==> config.mk <==
export PLATFORM = ihp-sg13g2
export DESIGN_NAME = mem_port_arbiter_flat
export DESIGN_NICKNAME = d
export VERILOG_FILES = /design/src/rtl/mem_port_arbiter_if.sv /design/src/rtl/mem_port_arbiter.sv /design/src/flat_wrapper.sv
export SDC_FILE = /design/constraint.sdc
export NUM_CORES = 1
export LEC_CHECK = 0
export BUFFER_PORTS_ARGS = -buffer_cell sg13g2_buf_2
export CAP_MARGIN = 20
export CORE_ASPECT_RATIO = 1.1
export CORE_MARGIN = 17
export CORE_UTILIZATION = 45
export CTS_CLUSTER_SIZE = 7
export DETAILED_ROUTE_END_ITERATION = 10
export PLACE_DENSITY_LB_ADDON = 0.2
export SYNTH_ARGS = -nofsm -noshare
export SYNTH_HDL_FRONTEND = slang
export SYNTH_SLANG_ARGS = --single-unit
==> constraint.sdc <==
create_clock -name clock -period 18.85 [get_ports clock]
set_input_delay 0.9425 -clock clock [delete_from_list [all_inputs] [get_ports clock]]
set_output_delay 0.9425 -clock clock [all_outputs]
set_load 0.05 [all_outputs]
==> src/rtl/mem_port_arbiter_if.sv <==
// Block-port bundle between the two cache controllers, the arbiter and main memory.
// The master side is the arbiter: it answers both caches and drives the memory command.
// The slave side is the surrounding environment (caches plus memory model).
interface mem_port_arbiter_if #(
  parameter int ADDR_W = 28,
  parameter int DATA_W = 128
);

  // Instruction-cache side (read-only refills)
  logic              i_read;
  logic [ADDR_W-1:0] i_address;
  logic [DATA_W-1:0] i_readdata;
  logic              i_busywait;

  // Data-cache side (refills and write-backs)
  logic              d_read;
  logic              d_write;
  logic [ADDR_W-1:0] d_address;
  logic [DATA_W-1:0] d_writedata;
  logic [DATA_W-1:0] d_readdata;
  logic              d_busywait;

  // Main-memory side
  logic              m_read;
  logic              m_write;
  logic [ADDR_W-1:0] m_address;
  logic [DATA_W-1:0] m_writedata;
  logic [DATA_W-1:0] m_readdata;
  logic              m_busywait;

  modport master (
    input  i_read, i_address,
    output i_readdata, i_busywait,
    input  d_read, d_write, d_address, d_writedata,
    output d_readdata, d_busywait,
    output m_read, m_write, m_address, m_writedata,
    input  m_readdata, m_busywait
  );

  modport slave (
    output i_read, i_address,
    input  i_readdata, i_busywait,
    output d_read, d_write, d_address, d_writedata,
    input  d_readdata, d_busywait,
    input  m_read, m_write, m_address, m_writedata,
    output m_readdata, m_busywait
  );

endinterface

==> src/rtl/mem_port_arbiter.sv <==
// Shares the single 128-bit main-memory block port between the I-cache (refills)
// and the D-cache (refills and write-backs). One transaction is in flight at a time.
// The loser of a contention simply stays in busywait until its own grant completes.
module mem_port_arbiter #(
  parameter int ADDR_W           = 28,
  parameter int DATA_W           = 128,
  parameter int FIXED_D_PRIORITY = 0
) (
  input logic                clock,
  input logic                reset,
  mem_port_arbiter_if.master bus
);

  typedef enum logic [2:0] {
    IDLE,
    GNT_I,
    GNT_D,
    DONE_I,
    DONE_D
  } state_t;

  typedef enum logic {
    RR_I,
    RR_D
  } rr_t;

  state_t            state_q, state_d;
  rr_t               rr_last_q, rr_last_d;
  logic              started_q, started_d;
  logic              m_read_q, m_read_d;
  logic              m_write_q, m_write_d;
  logic [ADDR_W-1:0] m_address_q, m_address_d;
  logic [DATA_W-1:0] m_writedata_q, m_writedata_d;
  logic [DATA_W-1:0] i_readdata_q, i_readdata_d;
  logic [DATA_W-1:0] d_readdata_q, d_readdata_d;

  logic i_req;
  logic d_req;
  logic grant_i;
  logic grant_d;

  // Decide who would win if arbitration happened this cycle: D wins when alone,
  // when fixed priority is selected, or when I won the previous grant.
  always_comb begin
    i_req   = bus.i_read;
    d_req   = bus.d_read | bus.d_write;
    grant_d = d_req && (!i_req || (FIXED_D_PRIORITY != 0) || (rr_last_q == RR_I));
    grant_i = i_req && !grant_d;
  end

  // Next-state and next-output computation for the grant/complete/release sequence.
  always_comb begin
    state_d       = state_q;
    rr_last_d     = rr_last_q;
    started_d     = started_q;
    m_read_d      = m_read_q;
    m_write_d     = m_write_q;
    m_address_d   = m_address_q;
    m_writedata_d = m_writedata_q;
    i_readdata_d  = i_readdata_q;
    d_readdata_d  = d_readdata_q;

    case (state_q)
      IDLE: begin
        if (grant_i) begin
          m_read_d    = 1'b1;
          m_write_d   = 1'b0;
          m_address_d = bus.i_address;
          rr_last_d   = RR_I;
          started_d   = 1'b0;
          state_d     = GNT_I;
        end else if (grant_d) begin
          // A simultaneous read+write from the D-cache is a write-back.
          m_write_d     = bus.d_write;
          m_read_d      = !bus.d_write;
          m_address_d   = bus.d_address;
          m_writedata_d = bus.d_writedata;
          rr_last_d     = RR_D;
          started_d     = 1'b0;
          state_d       = GNT_D;
        end
      end

      GNT_I, GNT_D: begin
        // Memory busywait low before it has ever risen is not a completion.
        if (bus.m_busywait) begin
          started_d = 1'b1;
        end else if (started_q) begin
          if (m_read_q) begin
            if (state_q == GNT_I) begin
              i_readdata_d = bus.m_readdata;
            end else begin
              d_readdata_d = bus.m_readdata;
            end
          end
          m_read_d  = 1'b0;
          m_write_d = 1'b0;
          state_d   = (state_q == GNT_I) ? DONE_I : DONE_D;
        end
      end

      DONE_I, DONE_D: begin
        state_d = IDLE;
      end

      default: begin
        state_d   = IDLE;
        m_read_d  = 1'b0;
        m_write_d = 1'b0;
      end
    endcase
  end

  // State and registered outputs; reset aborts any access immediately.
  always_ff @(posedge clock or posedge reset) begin
    if (reset) begin
      state_q       <= IDLE;
      rr_last_q     <= RR_D;
      started_q     <= 1'b0;
      m_read_q      <= 1'b0;
      m_write_q     <= 1'b0;
      m_address_q   <= '0;
      m_writedata_q <= '0;
      i_readdata_q  <= '0;
      d_readdata_q  <= '0;
    end else begin
      state_q       <= state_d;
      rr_last_q     <= rr_last_d;
      started_q     <= started_d;
      m_read_q      <= m_read_d;
      m_write_q     <= m_write_d;
      m_address_q   <= m_address_d;
      m_writedata_q <= m_writedata_d;
      i_readdata_q  <= i_readdata_d;
      d_readdata_q  <= d_readdata_d;
    end
  end

  assign bus.m_read      = m_read_q;
  assign bus.m_write     = m_write_q;
  assign bus.m_address   = m_address_q;
  assign bus.m_writedata = m_writedata_q;
  assign bus.i_readdata  = i_readdata_q;
  assign bus.d_readdata  = d_readdata_q;

  // A requester is released only during its own one-cycle DONE state.
  assign bus.i_busywait = bus.i_read && (state_q != DONE_I);
  assign bus.d_busywait = (bus.d_read || bus.d_write) && (state_q != DONE_D);

endmodule

==> src/flat_wrapper.sv <==
// flat-port wrapper written by rule: the top's interface ports become plain ports
module mem_port_arbiter_flat 
#(
  parameter int ADDR_W           = 28,
  parameter int DATA_W           = 128,
  parameter int FIXED_D_PRIORITY = 0
)
  (clock, reset, bus_i_read, bus_i_address, bus_i_readdata, bus_i_busywait, bus_d_read, bus_d_write, bus_d_address, bus_d_writedata, bus_d_readdata, bus_d_busywait, bus_m_read, bus_m_write, bus_m_address, bus_m_writedata, bus_m_readdata, bus_m_busywait);
  mem_port_arbiter_if #(.ADDR_W(ADDR_W), .DATA_W(DATA_W)) bus_i ();
  input logic clock;
  input logic reset;
  input wire logic [$bits(bus_i.i_read)-1:0] bus_i_read;
  input wire logic [$bits(bus_i.i_address)-1:0] bus_i_address;
  output wire logic [$bits(bus_i.i_readdata)-1:0] bus_i_readdata;
  output wire logic [$bits(bus_i.i_busywait)-1:0] bus_i_busywait;
  input wire logic [$bits(bus_i.d_read)-1:0] bus_d_read;
  input wire logic [$bits(bus_i.d_write)-1:0] bus_d_write;
  input wire logic [$bits(bus_i.d_address)-1:0] bus_d_address;
  input wire logic [$bits(bus_i.d_writedata)-1:0] bus_d_writedata;
  output wire logic [$bits(bus_i.d_readdata)-1:0] bus_d_readdata;
  output wire logic [$bits(bus_i.d_busywait)-1:0] bus_d_busywait;
  output wire logic [$bits(bus_i.m_read)-1:0] bus_m_read;
  output wire logic [$bits(bus_i.m_write)-1:0] bus_m_write;
  output wire logic [$bits(bus_i.m_address)-1:0] bus_m_address;
  output wire logic [$bits(bus_i.m_writedata)-1:0] bus_m_writedata;
  input wire logic [$bits(bus_i.m_readdata)-1:0] bus_m_readdata;
  input wire logic [$bits(bus_i.m_busywait)-1:0] bus_m_busywait;
  assign bus_i.i_read = bus_i_read;
  assign bus_i.i_address = bus_i_address;
  assign bus_i_readdata = bus_i.i_readdata;
  assign bus_i_busywait = bus_i.i_busywait;
  assign bus_i.d_read = bus_d_read;
  assign bus_i.d_write = bus_d_write;
  assign bus_i.d_address = bus_d_address;
  assign bus_i.d_writedata = bus_d_writedata;
  assign bus_d_readdata = bus_i.d_readdata;
  assign bus_d_busywait = bus_i.d_busywait;
  assign bus_m_read = bus_i.m_read;
  assign bus_m_write = bus_i.m_write;
  assign bus_m_address = bus_i.m_address;
  assign bus_m_writedata = bus_i.m_writedata;
  assign bus_i.m_readdata = bus_m_readdata;
  assign bus_i.m_busywait = bus_m_busywait;
  mem_port_arbiter #(.ADDR_W(ADDR_W), .DATA_W(DATA_W), .FIXED_D_PRIORITY(FIXED_D_PRIORITY)) u_core (.clock(clock), .reset(reset), .bus(bus_i));
endmodule
==> ihp-sg13g2_excerpts/config.mk <==
# Excerpt of ihp-sg13g2/config.mk
# The design's config.mk overrides what is set with ?=.
export DONT_USE_CELLS += \
sg13g2_lgcp_1 \
sg13g2_sighold \
sg13g2_slgcp_1 \
sg13g2_dfrbp_2
export IO_PLACER_V ?= Metal2
export IO_PLACER_H ?= Metal3
export CORE_MARGIN ?= 17.5
export PLACE_DENSITY ?= 0.65
export MIN_ROUTING_LAYER    ?= Metal2
export MAX_ROUTING_LAYER    ?= Metal5
==> ihp-sg13g2_excerpts/tech.lef <==
# Excerpt of ihp-sg13g2/lef/sg13g2_tech.lef
LAYER Metal2
  TYPE ROUTING ;
  DIRECTION VERTICAL ;
  PITCH 0.48 ;
  WIDTH 0.20 ;
END Metal2
LAYER Metal3
  TYPE ROUTING ;
  DIRECTION HORIZONTAL ;
  PITCH 0.42 ;
  WIDTH 0.20 ;
END Metal3
LAYER Metal4
  TYPE ROUTING ;
  DIRECTION VERTICAL ;
  PITCH 0.48 ;
  WIDTH 0.20 ;
END Metal4
LAYER Metal5
  TYPE ROUTING ;
  DIRECTION HORIZONTAL ;
  PITCH 0.42 ;
  WIDTH 0.20 ;
END Metal5
# Excerpt of ihp-sg13g2/lef/sg13g2_stdcell.lef
SITE CoreSite
  CLASS CORE ;
  SIZE 0.48 BY 3.78 ;
END CoreSite
==> ihp-sg13g2_excerpts/setRC.tcl <==
# Excerpt of ihp-sg13g2/setRC.tcl
# Resistance in kohm and capacitance in pF, per um of wire. Final timing uses extracted values instead.
set_layer_rc -layer Metal2 -resistance 2.53519E-03 -capacitance 1.69121E-04
set_layer_rc -layer Metal3 -resistance 1.54329E-03 -capacitance 1.82832E-04
set_layer_rc -layer Metal4 -resistance 6.31424E-04 -capacitance 1.66454E-04
set_layer_rc -layer Metal5 -resistance 6.84051E-04 -capacitance 8.57431E-05
set_wire_rc -signal -resistance 2.07259E-03 -capacitance 1.73072E-04
set_wire_rc -clock -resistance 2.48603E-03 -capacitance 1.44812E-04
==> ihp-sg13g2_excerpts/cells.lib <==
/* Parts of the Liberty data used for synthesis and timing (excerpt, values as in the source). It
   holds, for a selection of cell families, the type with the most instances after synthesis of the
   first run. It also covers part of the worst setup path after layout of the first run. Delay
   tables are given for some arcs of that path, cut to the rows and columns near its slews and
   loads. Of an arc's conditions, only those that set its delay on the path are kept. Other cells,
   attributes and tables are omitted. */
/* ihp-sg13g2/lib/sg13g2_stdcell_typ_1p20V_25C.lib */
library (sg13g2_stdcell_typ_1p20V_25C) {
  delay_model : table_lookup;
  capacitive_load_unit (1,pf);
  leakage_power_unit : "1pW";
  time_unit : "1ns";
  voltage_unit : "1V";
  nom_temperature : 25;
  nom_voltage : 1.2;
  operating_conditions (sg13g2_stdcell_typ_1p20V_25C) {
    process : 1;
    temperature : 25;
    voltage : 1.2;
  }
  lu_table_template (TIMING_DELAY_7x7ds1) {
    variable_1 : input_net_transition;
    variable_2 : total_output_net_capacitance;
  }
  cell (sg13g2_buf_1) {
    area : 7.2576;
    pin (X) {
      direction : "output";
      function : "A";
      timing () {
        related_pin : "A";
        timing_sense : positive_unate;
        timing_type : combinational;
        cell_fall (TIMING_DELAY_7x7ds1) {
          index_1 ("0.0966, 0.174, 0.3294, 0.6408");
          index_2 ("0.0234, 0.039, 0.0648");
          values ( \
            "0.142136, 0.177085, 0.234525", \
            "0.163464, 0.198522, 0.256115", \
            "0.194589, 0.229552, 0.287209", \
            "0.237272, 0.27227, 0.32979" \
          );
        }
      }
    }
    pin (A) {
      direction : "input";
      capacitance : 0.00226339;
      rise_capacitance : 0.00229273;
      fall_capacitance : 0.00223405;
    }
  }
  cell (sg13g2_buf_2) {
    area : 9.072;
    pin (X) {
      direction : "output";
      function : "A";
      timing () {
        related_pin : "A";
        timing_sense : positive_unate;
        timing_type : combinational;
        cell_fall (TIMING_DELAY_7x7ds1) {
          index_1 ("0.0186, 0.0966");
          index_2 ("0.001, 0.0468, 0.078");
          values ( \
            "0.0610477, 0.122568, 0.157706", \
            "0.0973287, 0.160149, 0.195372" \
          );
        }
      }
    }
    pin (A) {
      direction : "input";
      capacitance : 0.00261926;
      rise_capacitance : 0.002663;
      fall_capacitance : 0.00257552;
    }
  }
  cell (sg13g2_buf_8) {
    area : 23.5872;
    cell_leakage_power : 692.69;
    pin (X) {
      direction : "output";
      function : "A";
    }
    pin (A) {
      direction : "input";
      capacitance : 0.00856578;
      rise_capacitance : 0.00870885;
      fall_capacitance : 0.00842272;
    }
  }
  cell (sg13g2_dfrbpq_1) {
    area : 48.9888;
    cell_leakage_power : 510.516;
    pin (Q) {
      direction : "output";
      function : "IQ";
    }
    pin (CLK) {
      direction : "input";
      capacitance : 0.00276968;
      rise_capacitance : 0.00296935;
      fall_capacitance : 0.00253673;
    }
    pin (D) {
      direction : "input";
      capacitance : 0.00141962;
      rise_capacitance : 0.00140953;
      fall_capacitance : 0.00142972;
    }
    pin (RESET_B) {
      direction : "input";
      capacitance : 0.00508666;
      rise_capacitance : 0.00509659;
      fall_capacitance : 0.00507838;
    }
    ff (IQ,IQN) {
      clear : "RESET_B'";
      clocked_on : "CLK";
      next_state : "D";
    }
  }
  cell (sg13g2_mux2_1) {
    area : 18.144;
    cell_leakage_power : 246.339;
    pin (X) {
      direction : "output";
      function : "(!S*A0)+(S*A1)";
      timing () {
        related_pin : "S";
        timing_sense : negative_unate;
        timing_type : combinational;
        when : "(A0 * !A1)";
        cell_rise (TIMING_DELAY_7x7ds1) {
          index_1 ("0.174, 0.3294");
          index_2 ("0.001, 0.0234, 0.039");
          values ( \
            "0.169573, 0.238893, 0.282511", \
            "0.198968, 0.268352, 0.312032" \
          );
        }
      }
    }
    pin (A0) {
      direction : "input";
      capacitance : 0.00278055;
      rise_capacitance : 0.00282301;
      fall_capacitance : 0.00273808;
    }
    pin (A1) {
      direction : "input";
      capacitance : 0.00288461;
      rise_capacitance : 0.0029269;
      fall_capacitance : 0.00284232;
    }
    pin (S) {
      direction : "input";
      capacitance : 0.00505031;
      rise_capacitance : 0.00509659;
      fall_capacitance : 0.00500403;
    }
  }
  cell (sg13g2_nand4_1) {
    area : 10.8864;
    pin (Y) {
      direction : "output";
      function : "!(A*B*C*D)";
      timing () {
        related_pin : "C";
        timing_sense : negative_unate;
        timing_type : combinational;
        cell_fall (TIMING_DELAY_7x7ds1) {
          index_1 ("0.0966, 0.174");
          index_2 ("0.0234, 0.039");
          values ( \
            "0.287102, 0.410026", \
            "0.31317, 0.436788" \
          );
        }
      }
    }
    pin (A) {
      direction : "input";
      capacitance : 0.00287103;
      rise_capacitance : 0.00290247;
      fall_capacitance : 0.00283958;
    }
    pin (B) {
      direction : "input";
      capacitance : 0.00301034;
      rise_capacitance : 0.00310698;
      fall_capacitance : 0.00291369;
    }
    pin (C) {
      direction : "input";
      capacitance : 0.00302907;
      rise_capacitance : 0.00313842;
      fall_capacitance : 0.00291972;
    }
    pin (D) {
      direction : "input";
      capacitance : 0.00299934;
      rise_capacitance : 0.00312127;
      fall_capacitance : 0.00287742;
    }
  }
  cell (sg13g2_nor2b_1) {
    area : 9.072;
    cell_leakage_power : 130.258;
    pin (Y) {
      direction : "output";
      function : "!(A+!B_N)";
      timing () {
        related_pin : "A";
        timing_sense : negative_unate;
        timing_type : combinational;
        cell_rise (TIMING_DELAY_7x7ds1) {
          index_1 ("0.0186, 0.0966, 0.174");
          index_2 ("0.001, 0.0234");
          values ( \
            "0.035322, 0.168088", \
            "0.0582541, 0.20336", \
            "0.0706163, 0.236802" \
          );
        }
      }
    }
    pin (A) {
      direction : "input";
      capacitance : 0.00292348;
      rise_capacitance : 0.00299738;
      fall_capacitance : 0.00284958;
    }
    pin (B_N) {
      direction : "input";
      capacitance : 0.00226593;
      rise_capacitance : 0.00229613;
      fall_capacitance : 0.00223574;
    }
  }
  cell (sg13g2_o21ai_1) {
    area : 9.072;
    cell_leakage_power : 126.64;
    pin (Y) {
      direction : "output";
      function : "!((A1+A2)*B1)";
    }
    pin (A1) {
      direction : "input";
      capacitance : 0.00337155;
      rise_capacitance : 0.00346418;
      fall_capacitance : 0.00327892;
    }
    pin (A2) {
      direction : "input";
      capacitance : 0.0033406;
      rise_capacitance : 0.00352754;
      fall_capacitance : 0.00315366;
    }
    pin (B1) {
      direction : "input";
      capacitance : 0.00320963;
      rise_capacitance : 0.00329962;
      fall_capacitance : 0.00311964;
    }
  }
}
# Word level (Yosys, flattened, before mapping)
# Index checks and enable logic that the tools add are counted.
# totals
register_bits	419
in_bits	318
output_inout_bits	416
wordCells	68
# op_classes
n_eq_ne	10
muxes	22
n_bitwise	6
reduce_logical	21
# ops
cell	n
$mux W28	2
$mux W3	5
$mux W1	11
$reduce_and A5 Y1	2
$reduce_and A3 Y1	3
$eq A3 B2 Y1 const B	2
$pmux W1 S3	2
$pmux W3 S2	1
$not A1 Y1	5
$logic_and A1 B1 Y1	4
$ne A2 B2 Y1 const B	2
$reduce_and A4 Y1	1
$reduce_bool A2 Y1	2
$reduce_or A2 Y1	2
$eq A3 B1 Y1 const B	1
$eq A3 B3 Y1 const B	1
$logic_not A1 Y1	3
$logic_not A3 Y1	1
$ne A3 B1 Y1 const B	1
$ne A3 B2 Y1 const B	1
$ne A3 B3 Y1 const B	1
$logic_or A1 B1 Y1	2
$ne A2 B1 Y1 const B	1
$pmux W1 S2	1
other kinds (2)	2

# Longest topological paths before layout
# Gate-level depths: netlist of the first run.
# depth
ltp_word	7
ltp_mapped	8
ltp_nobuf	4

# Worst setup path before layout of the first run
# Ideal clock, no wire load.
# synth_path
kind	input to output
startpoint	in bus_d_write
endpoint	out bus_d_busywait
arrival_ns	1.298
required_ns	17.907
setup_slack_ns	16.609
cell_stages	2
n_path_buf	0
cell_sequence	nor2_1 -> nor2_1
# synth_between
elab_chain_cells	2
# synth_rtl
element	line_no	text
start: declaration	flat_wrapper.sv:17	input wire logic [$bits(bus_i.d_write)-1:0] bus_d_write;
$logic_or A1 B1 Y1	mem_port_arbiter.sv:148	assign bus.d_busywait = (bus.d_read || bus.d_write) && (state_q != DONE_D);
$logic_and A1 B1 Y1	mem_port_arbiter.sv:148	
end: declaration	flat_wrapper.sv:21	output wire logic [$bits(bus_i.d_busywait)-1:0] bus_d_busywait;
# No other way between the ends.

# Worst setup path after layout of the first run
# layout_path
startpoint	in bus_m_busywait
endpoint	reg u_core.i_readdata_q[22] (netlist: u_core.bus.i_readdata[22])
# layout_between
elab_chain_cells	2
# layout_rtl
element	line_no	text
start: declaration	flat_wrapper.sv:27	input wire logic [$bits(bus_i.m_busywait)-1:0] bus_m_busywait;
$not A1 Y1 (no line)	--	
$reduce_and A5 Y1 (no line)	--	
end signal: assignment	mem_port_arbiter.sv:134	i_readdata_q <= i_readdata_d;
end: declaration	mem_port_arbiter.sv:34	logic [DATA_W-1:0] i_readdata_q, i_readdata_d;
# No other way between the ends.
# A chain may end at the register's enable or synchronous reset.

# Cells and area after synthesis of the first run, for the excerpt's cell types
# synth_cell_usage
lib_cell	n	area_um2
mux2_1	441	8001.5
dfrbpq_1	419	20526.3
buf_8	29	684.0
buf_2	6	54.4
nor2b_1	6	54.4
o21ai_1	6	54.4
nand4_1	1	10.9
buf_1	1	7.3
other types (17)	49	872.7
all cells	958	30266.0

# Worst setup path after layout of the first run, arc by arc
# Loads are pin plus wire capacitance. Wire resistance can move a delay away from a plain table lookup.
# layout_launch
kind	input to register
input_arrival_ns	0.9425
# layout_path_arcs
lib_cell	pins	edges	input_wire_delay_ns	in_slew_ns	load_cap_pF	cell_delay_ns
buf_2	A to X	fall to fall	0.0002	0.0004	0.0078	0.0617
nor2b_1	A to Y	fall to rise	0.0001	0.0243	0.0171	0.1328
nand4_1	C to Y	rise to fall	0.0001	0.1546	0.0355	0.4018
buf_1	A to X	fall to fall	0.0008	0.4076	0.0343	0.2294
buf_1	A to X	fall to fall	0.0006	0.1150	0.0433	0.1915
buf_1	A to X	fall to fall	0.0007	0.1392	0.0468	0.2059
buf_1	A to X	fall to fall	0.0007	0.1499	0.0443	0.2029
buf_1	A to X	fall to fall	0.0013	0.1425	0.0421	0.1962
buf_1	A to X	fall to fall	0.0007	0.1356	0.0563	0.2258
mux2_1	S to X	fall to rise	0.0008	0.1787	0.0038	0.1791
# layout_path_end
arrival_ns	2.9755
required_ns	19.1267
setup_slack_ns	16.1512

==> results of run 1 <==
==> registers in the layout (all words and copies together), names as in the netlist <==
name and cells:
u_core.started_q 1, u_core.bus.d_readdata 128, u_core.rr_last_q 1, u_core.bus.m_writedata 128, u_core.state_q 3, u_core.bus.m_write 1
u_core.bus.m_address 28, u_core.bus.m_read 1, u_core.bus.i_readdata 128
==> power groups by stage <==
stage          clock network [mW]  registers (mW)  logic, mW
6_report                    0.899            1.97       1.51
5_1_grt                     0.936            2.00       1.58
2_1_floorplan                   0            2.65      0.429
4_1_cts                     0.904            1.97       1.52
3_3_place_gp                    0            1.98       1.51
3_5_place_dp                    0            1.97       1.52
==> cell usage in the layout, fill, tap and decap left out <==
| cell type | Yosys | layout |
|---|---|---|
| buf_16 | 11 | 80 |
| dfrbpq_1 | 419 | 419 |
| nor2b_2 | 1 | 1 |
| nor4_1 | 1 | 1 |
| nand3_1 | 1 | 1 |
| nand4_1 | 1 | 1 |
| nor3_2 | 1 | 1 |
| mux2_1 | 441 | 441 |
| buf_2 | 6 | 733 |
| inv_1 | 5 | 6 |
| nor3_1 | 3 | 3 |
| a21oi_1 | 1 | 1 |
| nor2_1 | 5 | 5 |
| nand3b_1 | 1 | 1 |
| o21ai_1 | 6 | 6 |
| nand2_1 | 5 | 5 |
| buf_8 | 29 | 1 |
| and4_1 | 1 | 1 |
| or2_1 | 1 | 1 |
| nand2b_1 | 1 | 1 |
| xnor2_1 | 1 | 1 |
| buf_1 | 1 | 137 |
| nor2b_1 | 6 | 6 |
| and2_1 | 3 | 3 |
==> worst reg2reg max path: cells and delay by family, from the launching register on <==
kind                   cells  stage delay (ns)
buffers and inverters      7             1.33
and+or+nand+nor            2             0.59
DFF                        1             0.17
muxes                      1             0.17
==> metal layers <==
metal   up-vias  wire, microns  global-route usage, %
Metal4        0            383                0.04522
Metal2     5201          34280                  22.74
Metal1     5550              -                      -
Metal3       55          39190                  20.83
Metal5        -              0                      0
==> per-stage QoR <==
step | hold slack, ns | util (%) | std cells | setup slack, ns | cell area (sq um)
2_1_floorplan | 0.2742 | - | 958 | 10.65 | 30270
3_3_place_gp | 0.2949 | 55.22 | 1774 | 15.88 | 36560
3_5_place_dp | 0.2935 | 55.22 | 1774 | 15.78 | 36560
4_1_cts | 0.3071 | 60.74 | 1856 | 16.19 | 40220
5_1_grt | 0.3192 | 60.74 | 1856 | 16.00 | 40220
6_report | 0.3084 | 60.74 | 1856 | 16.15 | 40220
==> final timing paths <==
path / to / cells after the start
setup / recovery: u_core.bus.i_readdata[22] / 10
hold / removal: u_core.bus.m_write / 2
setup reg to reg: u_core.bus.m_writedata[12] / 10
hold reg to reg: u_core.bus.m_write / 2
max in group asynchronous: u_core.bus.d_readdata[104] / 7
min in group asynchronous: u_core.bus.m_writedata[114] / 2
==> cell families after synthesis <==
kind of cell / count (synthesis)
AO/OA/AOI/OAI: 7
XOR/XNOR: 1
buffers and inverters: 59
flip-flops: 419
multiplexers: 441
AND/OR/NAND/NOR: 31
==> final cells by class <==
cell class              instances  area [sq um]
fillers                      3099         25990
flip-flops and latches        419         20530
multi-input cells             480          8366
repair buffers                870          7644
clock buffers                  81          3652
inverters                       5         27.22
clock inverters                 1         5.443
==> results_dict.tcl, run 1 <==
set metrics [dict create \
    grt_pass1_wl_microns 103900 \
    drt-vias-per-instance 5.822 \
    portBuffers 733 \
    first_iter_violations 442 \
    powerDensity_mw_per_mm2 109.0 \
    synth.largest_area_cell "dfrbpq_1" \
    seqPwrFrac_pct 44.9 \
    place_congestion 0.6491 \
    synth-compound-area-share_pct 0.2098 \
    setup_viol 0 \
    cts_buffers 77 \
    final_hold_viol_count 0 \
    min_path_type "flip-flop to flip-flop" \
    power_mw 4.384 \
    routed-via-count 10810 \
    synth_comb_area_leader "multiplexers" \
    grt-ovfl-total 0 \
    syn_to_final_growth_pct 32.89 \
    dr.pass1.iters 4 \
    clockBufferDepth 3 \
    crit_chain "buf_2 > nor2b_1 > nand4_1 > buf_1 > buf_1 > buf_1 > buf_1 > buf_1 > buf_1 > mux2_1" \
    combPwrFrac_pct 34.6 \
    synth_ff_type "dfrbpq_1" \
    p_int_mw 2.951 \
    die-width_microns 281.3 \
    netlist-cell-type-count 25 \
    synth_common_cells "mux2_1 (441), dfrbpq_1 (419), buf_8 (29), buf_16 (11), buf_4 (7)" \
    p_leak_nw 1993 \
    synthCells 958 \
    fmax_mhz 370.5 \
    route.detailed.drc 0 \
    cts_setup_buffers 0 \
    tns_ns 0 \
    synth_seq_cells 419 \
    p_clk_share_pct 20.5 \
    crit_path_end_kind "flip-flop" \
    synthXorXnorAreaFrac_pct 0.04796 \
    layout_min_cycle_time_ns 2.699 \
    io_pins 734 \
    setup.worst_path.class "input pin to flip-flop" \
    cts_tree "built" \
    yosysWarnings 1 \
    rr_startpoint "u_core.state_q[0]" \
    nets 2171 \
    r2r_slack_ns 16.49 \
    slew_violations 0 \
    die-height_microns 306 \
    arrival_ns 2.98 \
    core_area_sq_mm 0.06621 \
    synth_top_area_share_pct 67.82 \
    dp_hpwl_microns 61140 \
    synth_area_leaders "dfrbpq_1 (68%), mux2_1 (26%), buf_8 (2.3%)" \
    cp-startpoint "bus_m_busywait" \
    ys_seq_area_share_pct 67.82 \
    yosys-mux-area-fraction_pct 26.44 \
    drive_above_1_share_pct 43.97 \
    diodes 0 \
    switching_power_mw 1.431 \
    antenna_found_initial 0 \
    syn_area_sq_mm 0.03027 \
    synth.avg_cell_area_sq_um 31.59 \
    grtUsageTotal_pct 10.88 \
    synth_nets 1276 \
    fin_worst_skew_ns 0.007150 \
    cp_max_fo 8 \
    violations "max-fanout violations" \
    avgRoutedWirePerCell_microns 39.79 \
    synth_simple_gate_area_share_pct 0.9472 \
    start_kind "input pin" \
    grt_pass1_vias 12430 \
    dieArea_sq_mm 0.08607 \
    slowest_stage "nand4_1" \
    path_clk_slew_ns 0.02 \
    ir_worst_vdd_mv 1.092 \
    relSlewSlack_pct 82.80 \
    cts_max_level 4 \
    crit_buf_inv 7 \
    swShare_pct 32.63 \
    status "finished with violations" \
    grt_max_degree 17 \
    rsz0062_at_grt "false" \
    maxCapViolCount 0 \
    root_buffer "buf_8" \
    drv_fanout 1 \
    tightest_slew_ns 0.4312 \
    taps 0 \
    clock_latency_ns 0.40 \
    cts_hold_buf 0 \
    ctsResizeCount 0 \
    hold_start "u_core.bus.m_write" \
    crit_top_cell "buf_1" \
    start_util_pct 45.71 \
    synth_most_common_cell "mux2_1" \
    required_ns 19.13 \
    wirelength_microns 73850 \
    row_count 71 \
    finalCritPeriodShare_pct 14.32 \
    critPathTopFamily "buffers and inverters" \
    cts_sinks 419 \
    antenna_left 0 \
    cpPeakStageDelay_ns 0.40 \
]
No activity file was read; power rests on OpenSTA's default activity.
==> inputs of run 2 (changes only) <==
clock period = 2.77 ns   (was 18.85 ns; I/O delays follow)
==> run 2 against run 1 <==
The flow still finishes with violations (max-fanout violations). Non-clock buffer count up 295. Largest cell class unchanged. Critical path depth is 4 lower. Register-to-register slack got worse by 15 ns. Final cell count up 16%. Total power grew to 6.9 times the previous value. Sequential power rose to 6.8 times the previous value. Largest power group unchanged. Die area did not move.
==> results_dict.tcl, run 2 (same netlist as run 1, synthesis figures left out) <==
set metrics [dict create \
    status "finished with violations" \
    violations "max-fanout violations" \
    setup.worst_path.class "flip-flop to flip-flop" \
    p_int_mw 20.31 \
    p_clk_share_pct 20.3 \
    clockBufferDepth 3 \
    nets 2466 \
    drt-vias-per-instance 5.769 \
    cts_max_level 4 \
    die-width_microns 281.3 \
    cts_sinks 419 \
    row_count 71 \
    antenna_found_initial 0 \
    io_pins 734 \
    tns_ns 0 \
    crit_path_end_kind "flip-flop" \
    antenna_left 0 \
    route.metal3.wl_microns 41830 \
    r2r_slack_ns 1.03 \
    maxCapViolCount 0 \
    combPwrFrac_pct 35.5 \
    fin_worst_skew_ns 0.01010 \
    setup_viol 0 \
    path_clk_slew_ns 0.02 \
    wirelength_microns 83810 \
    ctsResizeCount 0 \
    layout_min_cycle_time_ns 1.741 \
    ir_worst_vdd_mv 6.658 \
    cpPeakStageDelay_ns 0.49 \
    place_congestion 0.6315 \
    grtUsageTotal_pct 12.39 \
    diodes 0 \
    syn_to_final_growth_pct 48.44 \
    required_ns 3.04 \
    grt_pass1_vias 13920 \
    metal4_length_microns 1241 \
    powerDensity_mw_per_mm2 675.8 \
    arrival_ns 2.01 \
    final_cell_mix "buf_2 (738), mux2_1 (441), dfrbpq_1 (419)" \
    cts_buffers 77 \
    clock_latency_ns 0.40 \
    taps 0 \
    whs_ns 0.03605 \
    dieArea_sq_mm 0.08607 \
    crit_top_cell "buf_1" \
    cp_max_fo 8 \
    p_leak_nw 1836 \
    relSlewSlack_pct 77.20 \
    dp_hpwl_microns 61970 \
    tightest_slew_ns 0.5716 \
    route.detailed.drc 0 \
    final_hold_viol_count 0 \
    grt_pass1_wl_microns 119400 \
    portBuffers 733 \
    start_kind "flip-flop" \
    wl_metal2_microns 40730 \
    die-height_microns 306 \
    seqPwrFrac_pct 44.3 \
    drv_fanout 1 \
    fmax_mhz 574.3 \
    drive_above_1_share_pct 38.21 \
    crit_chain "buf_1 > nor2b_1 > nand4_1 > buf_2 > buf_1 > mux2_1" \
    switching_power_mw 10.04 \
    rsz0062_at_grt "false" \
    swShare_pct 33.08 \
    min_path_type "input pin to flip-flop" \
    cts_tree "built" \
    slowest_stage "nand4_1" \
    core_area_sq_mm 0.06621 \
    routed-via-count 12410 \
    root_buffer "buf_8" \
    dr.pass1.iters 4 \
    start_util_pct 45.71 \
    nFillCells 2640 \
    grt-ovfl-total 0 \
    grt_max_degree 17 \
    slew_violations 0 \
    finalCritPeriodShare_pct 62.86 \
    avgRoutedWirePerCell_microns 38.96 \
    mostFrequentLayoutCell "buf_2" \
    first_iter_violations 634 \
]
==> run 2: per-layer routing <==
layer	vias up	part of all wire [%]	track usage (%)
Metal1	6142	-	-
Metal5	-	0.0072	0
Metal4	2	1.5	0.1407
Metal2	6079	49	27.91
Metal3	186	50	22.06
==> run 2: final cells by class <==
class                      instances  area [sq um]  area share, %
sequential                       419         20530          45.69
timing repair buffer            1165         12340          27.47
multi-input combinational        480          8366          18.62
clock buffer                      81          3652          8.130
inverter                           5         32.66        0.07269
clock inverter                     1         5.443        0.01212
==> run 2: power groups by stage <==
| stage | sequential, mW | clock, mW | combinational [mW] |
|---|---|---|---|
| after floorplan | 17.8 | 0 | 2.92 |
| after global placement | 13.4 | 0 | 10.3 |
| after detailed placement | 13.4 | 0 | 10.4 |
| after CTS | 13.4 | 6.15 | 10.7 |
| after global routing | 13.7 | 6.40 | 11.2 |
| final | 13.4 | 6.15 | 10.8 |
==> run 2: metrics by stage <==
step	std cells	setup WS, ns	utilization (%)	cell area [sq um]	total power [mW]
2_1_floorplan	958	0.6168	-	30270	20.73
3_3_place_gp	1788	0.9464	55.40	36680	23.73
3_5_place_dp	1788	0.9355	55.40	36680	23.81
4_1_cts	2151	0.9290	67.85	44930	30.21
5_1_grt	2151	0.8057	67.85	44930	31.23
6_report	2151	1.029	67.85	44930	30.36
==> run 2: repair_timing <==
| item | in CTS | in global routing |
|---|---|---|
| hold buffers | 281 | 0 |
| setup buffers | 0 | 0 |
| endpoints found under the hold margin | 403 | 0 |
==> run 2: worst max-delay path, delay by kind of cell, from the launching register on <==
family | cells | cell delay [ns]
buffers and inverters | 3 | 0.63
flip-flops | 1 | 0.17
multiplexers | 1 | 0.19
AND/OR/NAND/NOR | 2 | 0.63
==> run 2: final timing paths <==
check                             startpoint                          end  depth (start not counted)
min reg2reg                u_core.state_q[0]            u_core.state_q[2]                          1
min in group asynchronous              reset   u_core.bus.d_readdata[119]                          3
max reg2reg                u_core.state_q[0]    u_core.bus.i_readdata[11]                          6
min                        bus_i_address[25]     u_core.bus.m_address[25]                          3
max in group asynchronous              reset  u_core.bus.m_writedata[127]                          7
max                        u_core.state_q[0]    u_core.bus.i_readdata[11]                          6
==> inputs of run 3 (changes only) <==
clock period = 1.7 ns   (was 2.77 ns; I/O delays follow)
==> run 3 against run 2 <==
The run still ends with max-fanout violations unresolved. Register-to-register slack worse by 0.90 ns. Core utilization up 1.2 points. Hold slack better by 0.024 ns. Clock power up 62%. Combinational power up 64%. Final cell count up 2.3%. Critical path depth up 2. Total power up 63%. Die area unchanged. Sequential share of layout area down 0.78 points. Clock skew down 0.0026 ns. Via count up 1.0%. Largest power group unchanged.
==> results_dict.tcl, run 3 (same netlist as run 1, synthesis figures left out) <==
set metrics [dict create \
    drive_above_1_share_pct 38.41 \
    avgRoutedWirePerCell_microns 38.48 \
    violations "max-fanout violations" \
    die-width_microns 281.3 \
    row_count 71 \
    die-height_microns 306 \
    p_int_mw 33.25 \
    cts_sinks 419 \
    layout_min_cycle_time_ns 1.632 \
    drv_fanout 1 \
    fmax_mhz 612.7 \
    status "finished with violations" \
    taps 0 \
    wirelength_microns 84660 \
    dr.pass1.iters 4 \
    root_buffer "buf_8" \
    stdcell_area_sq_mm 0.04571 \
    tightest_slew_ns 0.2656 \
    final_util_pct 69.03 \
    tns_ns 0 \
    clock_latency_ns 0.40 \
    arrival_ns 1.91 \
    grtUsageTotal_pct 12.50 \
    finalCritPeriodShare_pct 96.01 \
    swShare_pct 32.95 \
    start_kind "input pin" \
    required_ns 1.97 \
    antenna_found_initial 1 \
    antenna_left 0 \
    slew_violations 0 \
    p_leak_nw 1807 \
    seqPwrFrac_pct 44.2 \
    portBuffers 733 \
    ir_worst_vdd_mv 14.47 \
    grt_pass1_wl_microns 120700 \
    min_path_type "input pin to async pin" \
    cts_max_level 4 \
    setup_viol 0 \
    dieArea_sq_mm 0.08607 \
    final_cell_mix "buf_2 (754), mux2_1 (441), dfrbpq_1 (419)" \
    combPwrFrac_pct 35.7 \
    relSlewSlack_pct 89.41 \
    dpl-instance-area_sq_mm 0.03687 \
    final_hold_viol_count 0 \
    fin_worst_skew_ns 0.007500 \
    p_clk_share_pct 20.2 \
    syn_to_final_growth_pct 51.03 \
    crit_path_end_kind "flip-flop" \
    maxCapViolCount 0 \
    grt-ovfl-total 0 \
    dp_slack_ns 0.2789 \
    nFillCells 2559 \
    first_iter_violations 531 \
    start_util_pct 45.71 \
    powerDensity_mw_per_mm2 1085 \
    setup.worst_path.class "input pin to flip-flop" \
    nets 2515 \
    io_pins 734 \
    core_area_sq_mm 0.06621 \
    cp_max_fo 8 \
    switching_power_mw 16.34 \
    reg2reg_depth 6 \
    rsz0062_at_grt "false" \
    clockBufferDepth 3 \
    diodes 0 \
    grt_max_degree 17 \
    dp_hpwl_microns 61500 \
    drt-vias-per-instance 5.699 \
    grt_pass1_vias 14130 \
    path_clk_slew_ns 0.02 \
    routed-via-count 12540 \
    mostFrequentLayoutCell "buf_2" \
    route.detailed.drc 0 \
    place_congestion 0.6422 \
    layout_setup_ws_ns 0.06781 \
    power_mw 49.59 \
    cts_tree "built" \
    cts_buffers 77 \
]
[run 3: metal layers]
metal   part of all wire (%)  track usage [%]  routed length (microns)  vias up
Metal5                0.0083                0                        7        -
Metal2                    50            28.79                    42050     6101
Metal1                     -                -                        -     6238
Metal4                   1.6           0.2161                     1364        4
Metal3                    49            21.73                    41230      195
[run 3: metrics by stage]
step,std cells,hold slack (ns)
4_1_cts,2200,0.05148
3_3_place_gp,1801,0.2627
2_1_floorplan,958,0.1806
5_1_grt,2200,0.04950
6_report,2200,0.06054
3_5_place_dp,1801,0.2604
[run 3: worst max-delay path, stage by stage]
cell           delay (ns)
dlygate4sd3_1        0.37
buf_2                0.10
o21ai_1              0.16
nand2_2              0.24
buf_1                0.24
mux2_1               0.19
dlygate4sd3_1        0.40
mux2_1               0.11
[run 3: repair_timing]
action                                 4_1_cts  5_1_grt
hold buffers                               317        0
resized for setup                            0        1
setup endpoints to repair                    0       22
setup buffers                                0        0
endpoints found under the hold margin      416        0
[run 3: worst paths after layout]
check | start | to | slack, ns
max reg2reg | u_core.rr_last_q | u_core.bus.m_address[20] | 0.13
min in group clock | bus_d_read | u_core.state_q[1] | 0.14
min | reset | u_core.bus.m_read | 0.06
max | bus_d_write | u_core.bus.m_address[20] | 0.07
min reg2reg | u_core.started_q | u_core.started_q | 0.30
max in group asynchronous | reset | u_core.bus.d_readdata[84] | 1.09
[run 3: layout make-up]
cell class	count	area (sq um)	area share [%]
Multi-Input combinational cell	480	8370	18.31
Inverter	5	39.92	0.08733
Sequential cell	419	20530	44.91
Clock inverter	1	5.443	0.01191
Timing Repair Buffer	1214	13120	28.69
Clock buffer	81	3652	7.990
[run 3: power by group through the flow]
| stage | combinational [mW] | clock, mW | sequential (mW) |
|---|---|---|---|
| 2_1_floorplan | 4.76 | 0 | 29.0 |
| 3_3_place_gp | 16.8 | 0 | 21.9 |
| 6_report | 17.7 | 9.99 | 21.9 |
| 3_5_place_dp | 17.0 | 0 | 21.8 |
| 5_1_grt | 18.3 | 10.4 | 22.3 |
| 4_1_cts | 17.5 | 10.0 | 21.8 |
